--- src/rtl/conv_layer_mc.sv ---
// rtl/conv_layer_mc.sv - multichannel KxK convolution: products, adder tree, channel accumulator.
// Optional macro CONV_LAYER_MC_RELU_EN clamps negative window results to zero.
module conv_layer_mc #(
    parameter int KERNEL = 3,
    parameter int E      = 3,
    parameter int N      = 4,
    parameter int M      = 4,
    parameter int CH     = 2,
    parameter int CE     = 1,
    localparam int ACC_W = N + M + E + CE + 1
) (
    input  logic                       clk,
    input  logic                       rst,
    input  logic                       clr,
    input  logic [KERNEL*KERNEL*N-1:0] data2conv,
    input  logic [KERNEL*KERNEL*M-1:0] w,
    input  logic                       en_in,
    output logic [ACC_W-1:0]           d_out,
    output logic                       en_out,
    output logic [CE-1:0]              ch_idx
);

    localparam int KK    = KERNEL * KERNEL;
    localparam int P_W   = N + M + 1;
    localparam int SUM_W = N + M + E + 1;
    localparam logic [CE-1:0] LAST_CH = CE'(CH - 1);

    logic accept;
    logic first_c;
    logic last_c;

    logic signed [P_W-1:0] tap_x  [KK];
    logic signed [P_W-1:0] wt_x   [KK];
    logic signed [P_W-1:0] prod_c [KK];
    logic signed [P_W-1:0] prod_q [KK];
    logic                  s1_valid, s1_first, s1_last;

    logic signed [SUM_W-1:0] sum_c;
    logic signed [SUM_W-1:0] sum_q;
    logic                    s2_valid, s2_first, s2_last;

    logic signed [ACC_W-1:0] acc;
    logic signed [ACC_W-1:0] acc_next;
    logic signed [ACC_W-1:0] result_c;

    // clr overrides a simultaneous beat
    assign accept  = en_in & ~clr;
    assign first_c = (ch_idx == '0);
    assign last_c  = (ch_idx == LAST_CH);

    always_ff @(posedge clk or posedge rst) begin
        if (rst) begin
            ch_idx <= '0;
        end else if (clr) begin
            ch_idx <= '0;
        end else if (en_in) begin
            ch_idx <= last_c ? '0 : ch_idx + CE'(1);
        end
    end

    // Taps are unsigned: a zero MSB makes them safe signed operands.
    always_comb begin
        for (int i = 0; i < KK; i++) begin
            tap_x[i]  = P_W'($signed({1'b0, data2conv[i*N +: N]}));
            wt_x[i]   = P_W'($signed(w[i*M +: M]));
            prod_c[i] = tap_x[i] * wt_x[i];
        end
    end

    always_ff @(posedge clk) begin
        if (accept) begin
            for (int i = 0; i < KK; i++) begin
                prod_q[i] <= prod_c[i];
            end
        end
    end

    always_ff @(posedge clk or posedge rst) begin
        if (rst) begin
            s1_valid <= 1'b0;
            s1_first <= 1'b0;
            s1_last  <= 1'b0;
        end else begin
            s1_valid <= accept;
            s1_first <= first_c;
            s1_last  <= last_c;
        end
    end

    always_comb begin
        sum_c = '0;
        for (int i = 0; i < KK; i++) begin
            sum_c = sum_c + SUM_W'(prod_q[i]);
        end
    end

    always_ff @(posedge clk) begin
        if (s1_valid) begin
            sum_q <= sum_c;
        end
    end

    always_ff @(posedge clk or posedge rst) begin
        if (rst) begin
            s2_valid <= 1'b0;
            s2_first <= 1'b0;
            s2_last  <= 1'b0;
        end else begin
            s2_valid <= s1_valid & ~clr;
            s2_first <= s1_first;
            s2_last  <= s1_last;
        end
    end

    // A first beat reloads, so back-to-back windows need no clearing bubble.
    assign acc_next = s2_first ? ACC_W'(sum_q) : acc + ACC_W'(sum_q);

`ifdef CONV_LAYER_MC_RELU_EN
    assign result_c = acc_next[ACC_W-1] ? '0 : acc_next;
`else
    assign result_c = acc_next;
`endif

    always_ff @(posedge clk or posedge rst) begin
        if (rst) begin
            acc    <= '0;
            d_out  <= '0;
            en_out <= 1'b0;
        end else begin
            en_out <= 1'b0;
            if (s2_valid && !clr) begin
                acc <= acc_next;
                if (s2_last) begin
                    d_out  <= result_c;
                    en_out <= 1'b1;
                end
            end
        end
    end

endmodule

--- config.mk ---
export PLATFORM = ihp-sg13g2
export DESIGN_NAME = conv_layer_mc
export DESIGN_NICKNAME = d
export VERILOG_FILES = /design/src/rtl/conv_layer_mc.sv
export SDC_FILE = /design/constraint.sdc
export NUM_CORES = 1
export LEC_CHECK = 0
export CORE_ASPECT_RATIO = 1.25
export CORE_UTILIZATION = 60
export CTS_BUF_LIST = sg13g2_buf_8 sg13g2_buf_16
export DETAILED_ROUTE_END_ITERATION = 10
export DONT_BUFFER_PORTS = 1
export PLACE_DENSITY = 0.75
export RECOVER_POWER = 100
export SLEW_MARGIN = 10
export SYNTH_ARGS = -nofsm -noshare
export SYNTH_HDL_FRONTEND = slang
export SYNTH_SLANG_ARGS = --single-unit
--- constraint.sdc ---
create_clock -name clk -period 6.8 [get_ports clk]
set_input_delay 1.36 -clock clk [delete_from_list [all_inputs] [get_ports clk]]
set_output_delay 1.36 -clock clk [all_outputs]
set_load 0.02 [all_outputs]
==> impl_metrics.toml, run 1 <==
[run_status]
run_status = "finished with violations"
violations = "max-fanout violations"

[placed_design]
port_buffers = 0
cell_count_after_placement = 1852
detailed_place.area_um2 = 22300
place_hpwl_um = 31300
place_congestion = 0.497

[global_routing]
global_route_metal3_usage = 0.145
use_metal4 = 0.00124
grt_pass1_wl_um = 66400
grt_antenna_before_repair = 0
grt-busiest-layer = "Metal2"
maximum_number_of_pins_on_one_net_before_global_route_repair = 18
use_metal2 = 0.270
grt_pass1_vias = 11200
grt_overflow_total = 0
global_route.usage.total = 0.100

[finish]
area_growth_syn_to_layout_pct = 3.94
design.final.nets = 1979
fin_cells = 1911
nFillCells = 2075
multi_input_comb_area_um2 = 15100
antenna_cells_inserted = 0
area.sequential_um2 = 5780
drive_gt1_frac = 0.0298
design_area_um2 = 23900

[critical_path]
cpLargestDelayFamily = "compound AO/OA/AOI/OAI gates"
critPathMaxStageDelay_ps = 350
crit_type = "reg -> reg"
timing.critical_path.required_ps = 7020
timing.critical_path.fanout_max = 5
endpoint_kind_of_the_worst_setup_timing_path = "register"
cpMaxStageDelayCell = "sg13g2_a221oi_1"
worstPathArrival_ps = 3180
path_buf_inv = 0
worstPathCellList = "o21ai_1 > and4_1 > or3_1 > nand3_1 > a221oi_1 > o21ai_1 > a221oi_1 > a21oi_2 > o21ai_1 > a21o_2 > and3_2 > a221oi_1 > nor3_1 > o21ai_1 > a221oi_1"
setup.worst_path.start_class = "register"

[floorplanning]
die_area_um2 = 53300
die_y_um = 254
chipWidth_um = 210
rows = 57
ios = 91
tapcell.inserted = 0
core_um2 = 37600
initial_utilization = 0.610

[logic_synthesis]
synth-simple-area-share = 0.251
syn-cell-area_um2 = 23000
synth-main-ff-cell = "sg13g2_dfrbpq_1"
synth-seq-area-share = 0.252
yosys.cell_types.count = 36
largest_area_contributor_in_the_synthesized_netlist = "sg13g2_dfrbpq_1"
synth-xor-area-share = 0.167
avgSynthCellArea_um2 = 11.9
combinational_family_with_the_most_area_after_synthesis = "simple AND/OR/NAND/NOR gates"
post_synthesis_mux_area_share = 0.0166
syn-instance-count = 1925
ys_top_cells_by_count = "sg13g2_o21ai_1 (303), sg13g2_nand2_1 (274), sg13g2_xnor2_1 (200)"
synth-seq-cells = 118
synth_top_cells_by_area = "sg13g2_dfrbpq_1 (25%), sg13g2_xnor2_1 (13%), sg13g2_o21ai_1 (12%)"
synth_top_area_frac = 0.252
synth_compound_gate_area_share = 0.222
ys_warn_count = 2
synth_most_common_cell = "sg13g2_o21ai_1"

[timing]
grt_setup_unrepaired = "no"
finalCritPeriodShare = 0.435
timing.final.max_slew_violations = 0
fin_crit_ps = 2960
setup_tns_after_final_layout_ps = 0
final.setup_skew_ps = 15.3
timing.hold.ws_ps = 193
tightestPinTransition_ps = 474
finalHoldViolCount = 0
max_fanout_violation_count = 1
final_number_of_setup_violating_endpoints = 0
slew_headroom = 0.811
fmax_mhz = 338

[clock_tree]
h_tree_lvl_count = 5
cts.path.max_buffers = 3
cts_buf_count = 49
cts_resized = 0
clk_pin_slew_worst_paths_ps = 20
cts_tree = "built"
root_buffer = "sg13g2_buf_8"
post_cts_hold_buffer_count = 0
cts_setup_buffers = 0
cts.sink_count = 118
clkLatencyLatePin_ps = 370

[drt]
detail_route.wirelength_um = 39900
drt_first_iter_violations = 628
drt_pre_antenna_iters = 6
number_of_vias_after_detailed_routing = 11900
wire_per_inst_um = 20.9
vias_per_cell = 6.22
detail_route.drc_violations = 0
drt.antenna.violating_nets = 0

[power_and_ir_drop]
powerDensity_nw_per_um2 = 211
power.leakage_nw = 981
post-layout-total-power_mw = 5.05
vdd_ir_drop_max_v = 0.0109

[job]
cap_violations = 0

[min_path]
hold_path.class = "reg -> reg"
## per-layer routing
metal | part of all wire | vias to the layer above | routed length [µm]
Metal5 | 0 | - | 0
Metal2 | 0.55 | 5297 | 22100
Metal3 | 0.41 | 277 | 16200
Metal1 | - | 6303 | -
Metal4 | 0.041 | 0 | 1630
## state kept, by name (all words and copies together), names as in the netlist
| name | cells |
|---|---|
| s2_last | 1 |
| d_out | 13 |
| sum_q | 12 |
| s1_first | 1 |
| ch_idx | 1 |
| prod_q | 72 |
| s2_valid | 1 |
| s1_last | 1 |
| en_out | 1 |
| acc | 13 |
| s1_valid | 1 |
| s2_first | 1 |
## power by group
part,internal (mW),switching (mW)
Combinational,1.19,1.50
Sequential,1.22,0.162
Clock,0.700,0.281
Total,3.11,1.94
## final timing paths
kind / start / endpoint / slack, ps / cells after the start
min: s1_first / s2_first / 190 / 0
max in group asynchronous: rst / d_out[2] / 4630 / 5
min in group asynchronous: rst / ch_idx / 1180 / 1
max: prod_q[2][0] / sum_q[11] / 3840 / 15
min reg2reg: s1_first / s2_first / 190 / 0
max reg2reg: prod_q[2][0] / sum_q[11] / 3840 / 15
## metrics by stage
stage	util	worst slack, ps
3_3_place_gp	0.593	3970
6_report	0.634	3840
3_5_place_dp	0.593	3910
2_1_floorplan	-	3870
4_1_cts	0.634	3970
5_1_grt	0.634	3520
## cell usage in the layout (no fill, tap or decap), types with 2 or more instances in the layout
| master | count |
|---|---|
| sg13g2_xor2_1 | 64 |
| sg13g2_a21o_1 | 34 |
| sg13g2_o21ai_1 | 303 |
| sg13g2_and4_1 | 5 |
| sg13g2_and3_1 | 4 |
| sg13g2_buf_8 | 33 |
| sg13g2_a21oi_1 | 124 |
| sg13g2_dfrbpq_1 | 118 |
| sg13g2_nand3_1 | 41 |
| sg13g2_nand2b_1 | 80 |
| sg13g2_nand3b_1 | 10 |
| sg13g2_nor2b_1 | 21 |
| sg13g2_or2_1 | 17 |
| sg13g2_a221oi_1 | 21 |
| sg13g2_nor2_1 | 154 |
| sg13g2_buf_1 | 54 |
| sg13g2_nor4_1 | 7 |
| sg13g2_nor3_1 | 40 |
| sg13g2_xnor2_1 | 200 |
| sg13g2_inv_1 | 91 |
| sg13g2_and2_1 | 28 |
| sg13g2_tiehi | 84 |
| sg13g2_nand2_1 | 274 |
| sg13g2_nand4_1 | 6 |
| sg13g2_and3_2 | 3 |
| sg13g2_or3_1 | 10 |
| sg13g2_buf_16 | 16 |
| sg13g2_a22oi_1 | 42 |
| sg13g2_mux2_1 | 21 |
| sg13g2_a21oi_2 | 2 |
## area by class of cell
| cell class | count | area share |
|---|---|---|
| multi-input combinational | 1514 | 0.632 |
| sequential | 118 | 0.242 |
| clock buffer | 49 | 0.0630 |
| tie | 84 | 0.0255 |
| inverter | 82 | 0.0188 |
| timing repair buffer | 54 | 0.0164 |
| clock inverter | 10 | 0.00228 |
## cell families (layout without fill, tap and decap cells)
logic type                count (synthesis)  after routing
and+or+nand+nor                         702            702
AOI/OAI and AO/OA                       527            527
buffers and inverters                   292            195
xor gates and xnor gates                264            264
DFF                                     118            118
muxes                                    21             21
other                                     1             84
No activity file was read; power rests on OpenSTA's default activity.
==> run 2: changes to the inputs <==
--- a/config.mk
+++ b/config.mk
@@ -5,12 +5,13 @@
 export SDC_FILE = /design/constraint.sdc
 export NUM_CORES = 1
 export LEC_CHECK = 0
+export ABC_AREA = 1
 export CORE_ASPECT_RATIO = 1.25
-export CORE_UTILIZATION = 60
+export CORE_UTILIZATION = 59
 export CTS_BUF_LIST = sg13g2_buf_8 sg13g2_buf_16
 export DETAILED_ROUTE_END_ITERATION = 10
 export DONT_BUFFER_PORTS = 1
-export PLACE_DENSITY = 0.75
+export PLACE_DENSITY = 0.77
 export RECOVER_POWER = 100
 export SLEW_MARGIN = 10
 export SYNTH_ARGS = -nofsm -noshare
==> constraint.sdc (replaced) <==
create_clock -name clk -period 2.4 [get_ports clk]
set_input_delay 0.48 -clock clk [delete_from_list [all_inputs] [get_ports clk]]
set_output_delay 0.48 -clock clk [all_outputs]
set_load 0.02 [all_outputs]
==> impl_metrics.toml, run 2 <==
[finish]
layout_commonest_cell = "sg13g2_nand2_1"
layout_top_registers = "prod_q (72), acc (13), d_out (13)"
largest_register_ffs = 72
antenna_cells_inserted = 0
area_growth_syn_to_layout_pct = 12.3
drive_gt1_frac = 0.0651
registers.top_by_ff_count = "prod_q"
design.final.nets = 1773
most_used_cells_in_the_layout_excluding_fill_and_tap_cells = "sg13g2_nand2_1 (236), sg13g2_xnor2_1 (191), sg13g2_inv_1 (183)"

[critical_path]
critPathMaxStageDelay_ps = 200
cpMaxStageDelayCell = "sg13g2_dfrbpq_2"
cpLargestDelayFamily = "simple AND/OR/NAND/NOR gates"
setup.worst_path.start_class = "register"
worstPathArrival_ps = 2670
path_buf_inv = 2
crit_top_cell = "sg13g2_nand2_2"
endpoint_kind_of_the_worst_setup_timing_path = "register"
crit_type = "reg -> reg"
timing.critical_path.required_ps = 2650
timing.critical_path.fanout_max = 4

[global_routing]
global_route.usage.total = 0.0933
grt_pass1_vias = 9108
grt_pass1_wl_um = 52900
grt_overflow_total = 0
grt_antenna_before_repair = 0
maximum_number_of_pins_on_one_net_before_global_route_repair = 17

[placed_design]
place_congestion = 0.516
place_hpwl_um = 25600
port_buffers = 0

[timing]
final.setup_skew_ps = 9.69
layout_setup_ws_ps = -19.6
slew_headroom = 0.862
timing.final.max_slew_violations = 0
final_number_of_setup_violating_endpoints = 1
max_fanout_violation_count = 1
tightestPinTransition_ps = 346
fmax_mhz = 413
grt_setup_unrepaired = "yes"
fin_crit_ps = 2420
finalHoldViolCount = 0
setup_tns_after_final_layout_ps = -19.6
finalCritPeriodShare = 1.01

[logic_synthesis]
synth-seq-area-share = 0.300
synth_top_area_frac = 0.300
ys_warn_count = 2
post_synthesis_mux_area_share = 0.0188
largest_area_contributor_in_the_synthesized_netlist = "sg13g2_dfrbpq_1"
syn-cell-area_um2 = 19300
synth-xor-area-share = 0.216
synth_most_common_cell = "sg13g2_nand2_1"
avgSynthCellArea_um2 = 12.6
synth-seq-cells = 118
synth-main-ff-cell = "sg13g2_dfrbpq_1"
syn-instance-count = 1535
synth-simple-area-share = 0.268
synth_top_cells_by_area = "sg13g2_dfrbpq_1 (30%), sg13g2_xnor2_1 (14%), sg13g2_nand2_1 (9.2%)"
ys_top_cells_by_count = "sg13g2_nand2_1 (244), sg13g2_xnor2_1 (191), sg13g2_inv_1 (173)"
synth_compound_gate_area_share = 0.126
combinational_family_with_the_most_area_after_synthesis = "simple AND/OR/NAND/NOR gates"
yosys.cell_types.count = 26

[floorplanning]
core_um2 = 32300
die_y_um = 237
initial_utilization = 0.597
chipWidth_um = 197
rows = 53
die_area_um2 = 46700
tapcell.inserted = 0
ios = 91

[clock_tree]
h_tree_lvl_count = 5
post_cts_hold_buffer_count = 0
root_buffer = "sg13g2_buf_8"
cts.path.max_buffers = 3
cts_buf_count = 49
clk_pin_slew_worst_paths_ps = 20
clkLatencyLatePin_ps = 360
cts_tree = "built"
cts.sink_count = 118

[drt]
wire_per_inst_um = 18.9
drt_first_iter_violations = 459
detail_route.drc_violations = 0
metal4_wirelength_um = 1090
drt.antenna.violating_nets = 0
wl_metal3_um = 12500
wire_length_on_metal2_um = 18600
vias_per_cell = 5.43
detail_route.wirelength_um = 32300
drt_pre_antenna_iters = 5
number_of_vias_after_detailed_routing = 9253

[min_path]
hold_path.class = "in -> reg"

[run_status]
run_status = "finished with violations"
violations = "max-fanout violations, negative setup slack"

[job]
cap_violations = 0
## run 2: path summary, 6_finish.rpt
path	end	start	slack, ps	cells after the start
max	sum_q[11]	prod_q[1][10]	-20	31
min	s2_valid	clr	170	1
max reg2reg	sum_q[11]	prod_q[1][10]	-20	31
min reg2reg	s2_last	s1_last	190	0
max in group asynchronous	d_out[3]	rst	1510	3
min in group asynchronous	ch_idx	rst	400	1
## run 2: final cells by class
class	instances	area, µm²
timing repair buffer	78	572
multi-input combinational	1192	12200
clock buffer	49	1500
inverter	174	949
sequential	118	5800
fill	1693	10600
clock inverter	10	54.4
tie	84	610
## run 2: cell families (layout without fill, tap and decap cells)
logic type	Yosys count	in the layout
and+or+nand+nor	633	633
xor gates and xnor gates	287	287
AOI/OAI and AO/OA	252	252
buffers and inverters	224	311
DFF	118	118
muxes	20	20
other	1	84
## run 2: stage by stage
step | hold WS [ps] | cell area [µm²] | instances | setup slack, ps | util
final | 172 | 21700 | 1705 | -19.6 | 0.671
after global routing | 140 | 21700 | 1705 | -262 | 0.671
after CTS | 145 | 21400 | 1680 | 3.34 | 0.663
after detailed placement | 186 | 19800 | 1613 | -33.5 | 0.613
after global placement | 185 | 19800 | 1613 | 44.7 | 0.613
after floorplan | 184 | 19900 | 1618 | 209 | -
## run 2: routing by layer
metal   vias up  global-route usage  share of wire
Metal5        -                   0        0.00074
Metal4        2             0.00155          0.034
Metal3      170               0.134           0.39
Metal2     3929               0.253           0.58
Metal1     5152                   -              -
## run 2: what timing repair did
action                     in CTS  in global routing
setup buffers                   8                 25
gates resized for setup         1                 32
setup endpoints to repair       1                 10
pin swaps                       5                 41
Power of run 2 is not shown: default switching activity piles up to over one toggle a cycle in this logic, so the estimate is an artifact.
==> run 3: changes to the inputs <==
--- a/config.mk
+++ b/config.mk
@@ -12,7 +12,7 @@
 export DETAILED_ROUTE_END_ITERATION = 10
 export DONT_BUFFER_PORTS = 1
 export PLACE_DENSITY = 0.77
-export RECOVER_POWER = 100
+export REMOVE_ABC_BUFFERS = 1
 export SLEW_MARGIN = 10
 export SYNTH_ARGS = -nofsm -noshare
 export SYNTH_HDL_FRONTEND = slang
==> impl_metrics.toml, run 3 (same netlist as run 2, synthesis figures left out) <==
[floorplanning]
tapcell.inserted = 0
core_um2 = 32300
ios = 91
die_area_um2 = 46700
rows = 53
die_y_um = 237
initial_utilization = 0.597
chipWidth_um = 197

[clock_tree]
clk_pin_slew_worst_paths_ps = 20
cts_buf_count = 49
root_buffer = "sg13g2_buf_8"
cts_tree = "built"
cts.sink_count = 118
clkLatencyLatePin_ps = 370
h_tree_lvl_count = 5
post_cts_hold_buffer_count = 0
cts.path.max_buffers = 3

[global_routing]
use_metal4 = 0.000194
use_metal2 = 0.257
maximum_number_of_pins_on_one_net_before_global_route_repair = 17
grt_antenna_before_repair = 0
grt-busiest-layer = "Metal2"
global_route_metal3_usage = 0.130
global_route.usage.total = 0.0929
grt_pass1_vias = 8932
grt_pass1_wl_um = 52400
grt_overflow_total = 0

[placed_design]
detailed_place.area_um2 = 19900
place_hpwl_um = 25600
cell_count_after_placement = 1617
place_congestion = 0.510
port_buffers = 0

[timing]
setup_tns_after_final_layout_ps = -26.6
slew_headroom = 0.886
grt_setup_unrepaired = "yes"
fmax_mhz = 412
tightestPinTransition_ps = 286
finalHoldViolCount = 0
finalCritPeriodShare = 1.01
layout_setup_ws_ps = -26.6
final_number_of_setup_violating_endpoints = 1
final.setup_skew_ps = 13.2
fin_crit_ps = 2430
timing.final.max_slew_violations = 0
max_fanout_violation_count = 1

[finish]
nFillCells = 1618
layout_top_registers = "prod_q (72), acc (13), d_out (13)"
drive_gt1_frac = 0.0727
antenna_cells_inserted = 0
largest_register_ffs = 72
registers.top_by_ff_count = "prod_q"
fin_cells = 1705
layout_commonest_cell = "sg13g2_nand2_1"
most_used_cells_in_the_layout_excluding_fill_and_tap_cells = "sg13g2_nand2_1 (238), sg13g2_xnor2_1 (191), sg13g2_inv_1 (181)"
area_growth_syn_to_layout_pct = 12.7
design.final.nets = 1773
design_area_um2 = 21800

[critical_path]
setup.worst_path.start_class = "register"
critPathCapture = "sum_q[11]"
crit_cells = 28
path_buf_inv = 0
worstReg2RegStart = "prod_q[1][13]"
worstPathArrival_ps = 2670
worst_setup_path_startpoint = "prod_q[1][13]"
endpoint_kind_of_the_worst_setup_timing_path = "register"
timing.critical_path.required_ps = 2640
crit_type = "reg -> reg"
cpMaxStageDelayCell = "sg13g2_dfrbpq_2"
cpLargestDelayFamily = "simple AND/OR/NAND/NOR gates"
rrSetupSlack_ps = -30
timing.critical_path.fanout_max = 3
crit_top_cell = "sg13g2_nand2_2"
rr_endpoint = "sum_q[11]"
critPathMaxStageDelay_ps = 200
worstRegToRegCells = 28

[run_status]
run_status = "finished with violations"
violations = "max-fanout violations, negative setup slack"

[drt]
detail_route.wirelength_um = 32200
drt_pre_antenna_iters = 5
drt_first_iter_violations = 406
detail_route.drc_violations = 0
drt.antenna.violating_nets = 0
number_of_vias_after_detailed_routing = 9245
vias_per_cell = 5.42
wire_per_inst_um = 18.9

[min_path]
hold_path.class = "in -> reg"
hold_path_start = "clr"

[job]
cap_violations = 0
-- run 3: repair_timing --
item / CTS / global route
pin swaps: 5 / 40
setup buffers: 5 / 29
endpoints found under the setup margin: 1 / 7
resized for setup: 0 / 31
-- run 3: area by class of cell --
cell class | instances | area, µm² | area share
multi-input combinational | 1192 | 12200 | 0.561
clock inverter | 10 | 54.4 | 0.00250
timing repair buffer | 78 | 621 | 0.0285
inverter | 174 | 953 | 0.0438
tie | 84 | 610 | 0.0280
sequential | 118 | 5800 | 0.267
clock buffer | 49 | 1500 | 0.0692
-- run 3: how the worst min path moves through the flow --
stage / cells past startpoint / slack, ps / end
2_1_floorplan: 0 / 180 / s2_first
3_3_place_gp: 0 / 180 / s2_last
3_5_place_dp: 0 / 190 / s2_last
4_1_cts: 1 / 140 / s2_valid
5_1_grt: 1 / 110 / s2_valid
6_report: 1 / 170 / s2_valid
-- run 3: metrics by stage --
| step | utilization | hold WS, ps | worst slack (ps) |
|---|---|---|---|
| 2_1_floorplan | - | 184 | -64.2 |
| 3_3_place_gp | 0.615 | 184 | 77.0 |
| 3_5_place_dp | 0.615 | 187 | -21.6 |
| 4_1_cts | 0.664 | 140 | 5.32 |
| 5_1_grt | 0.673 | 114 | -212 |
| 6_report | 0.673 | 166 | -26.6 |
-- run 3: worst reg2reg max path, delay by kind of cell (launching register included) --
kind	cells	stage delay (ps)
flip-flops	1	200
XOR/XNOR	6	920
AND/OR/NAND/NOR	22	1220
-- run 3: per-layer routing --
layer / vias to the layer above / wire [µm]
Metal1: 5155 / -
Metal2: 3899 / 18900
Metal3: 191 / 12300
Metal4: 0 / 897
Metal5: - / 0
Power of run 3 is left out for the same reason.
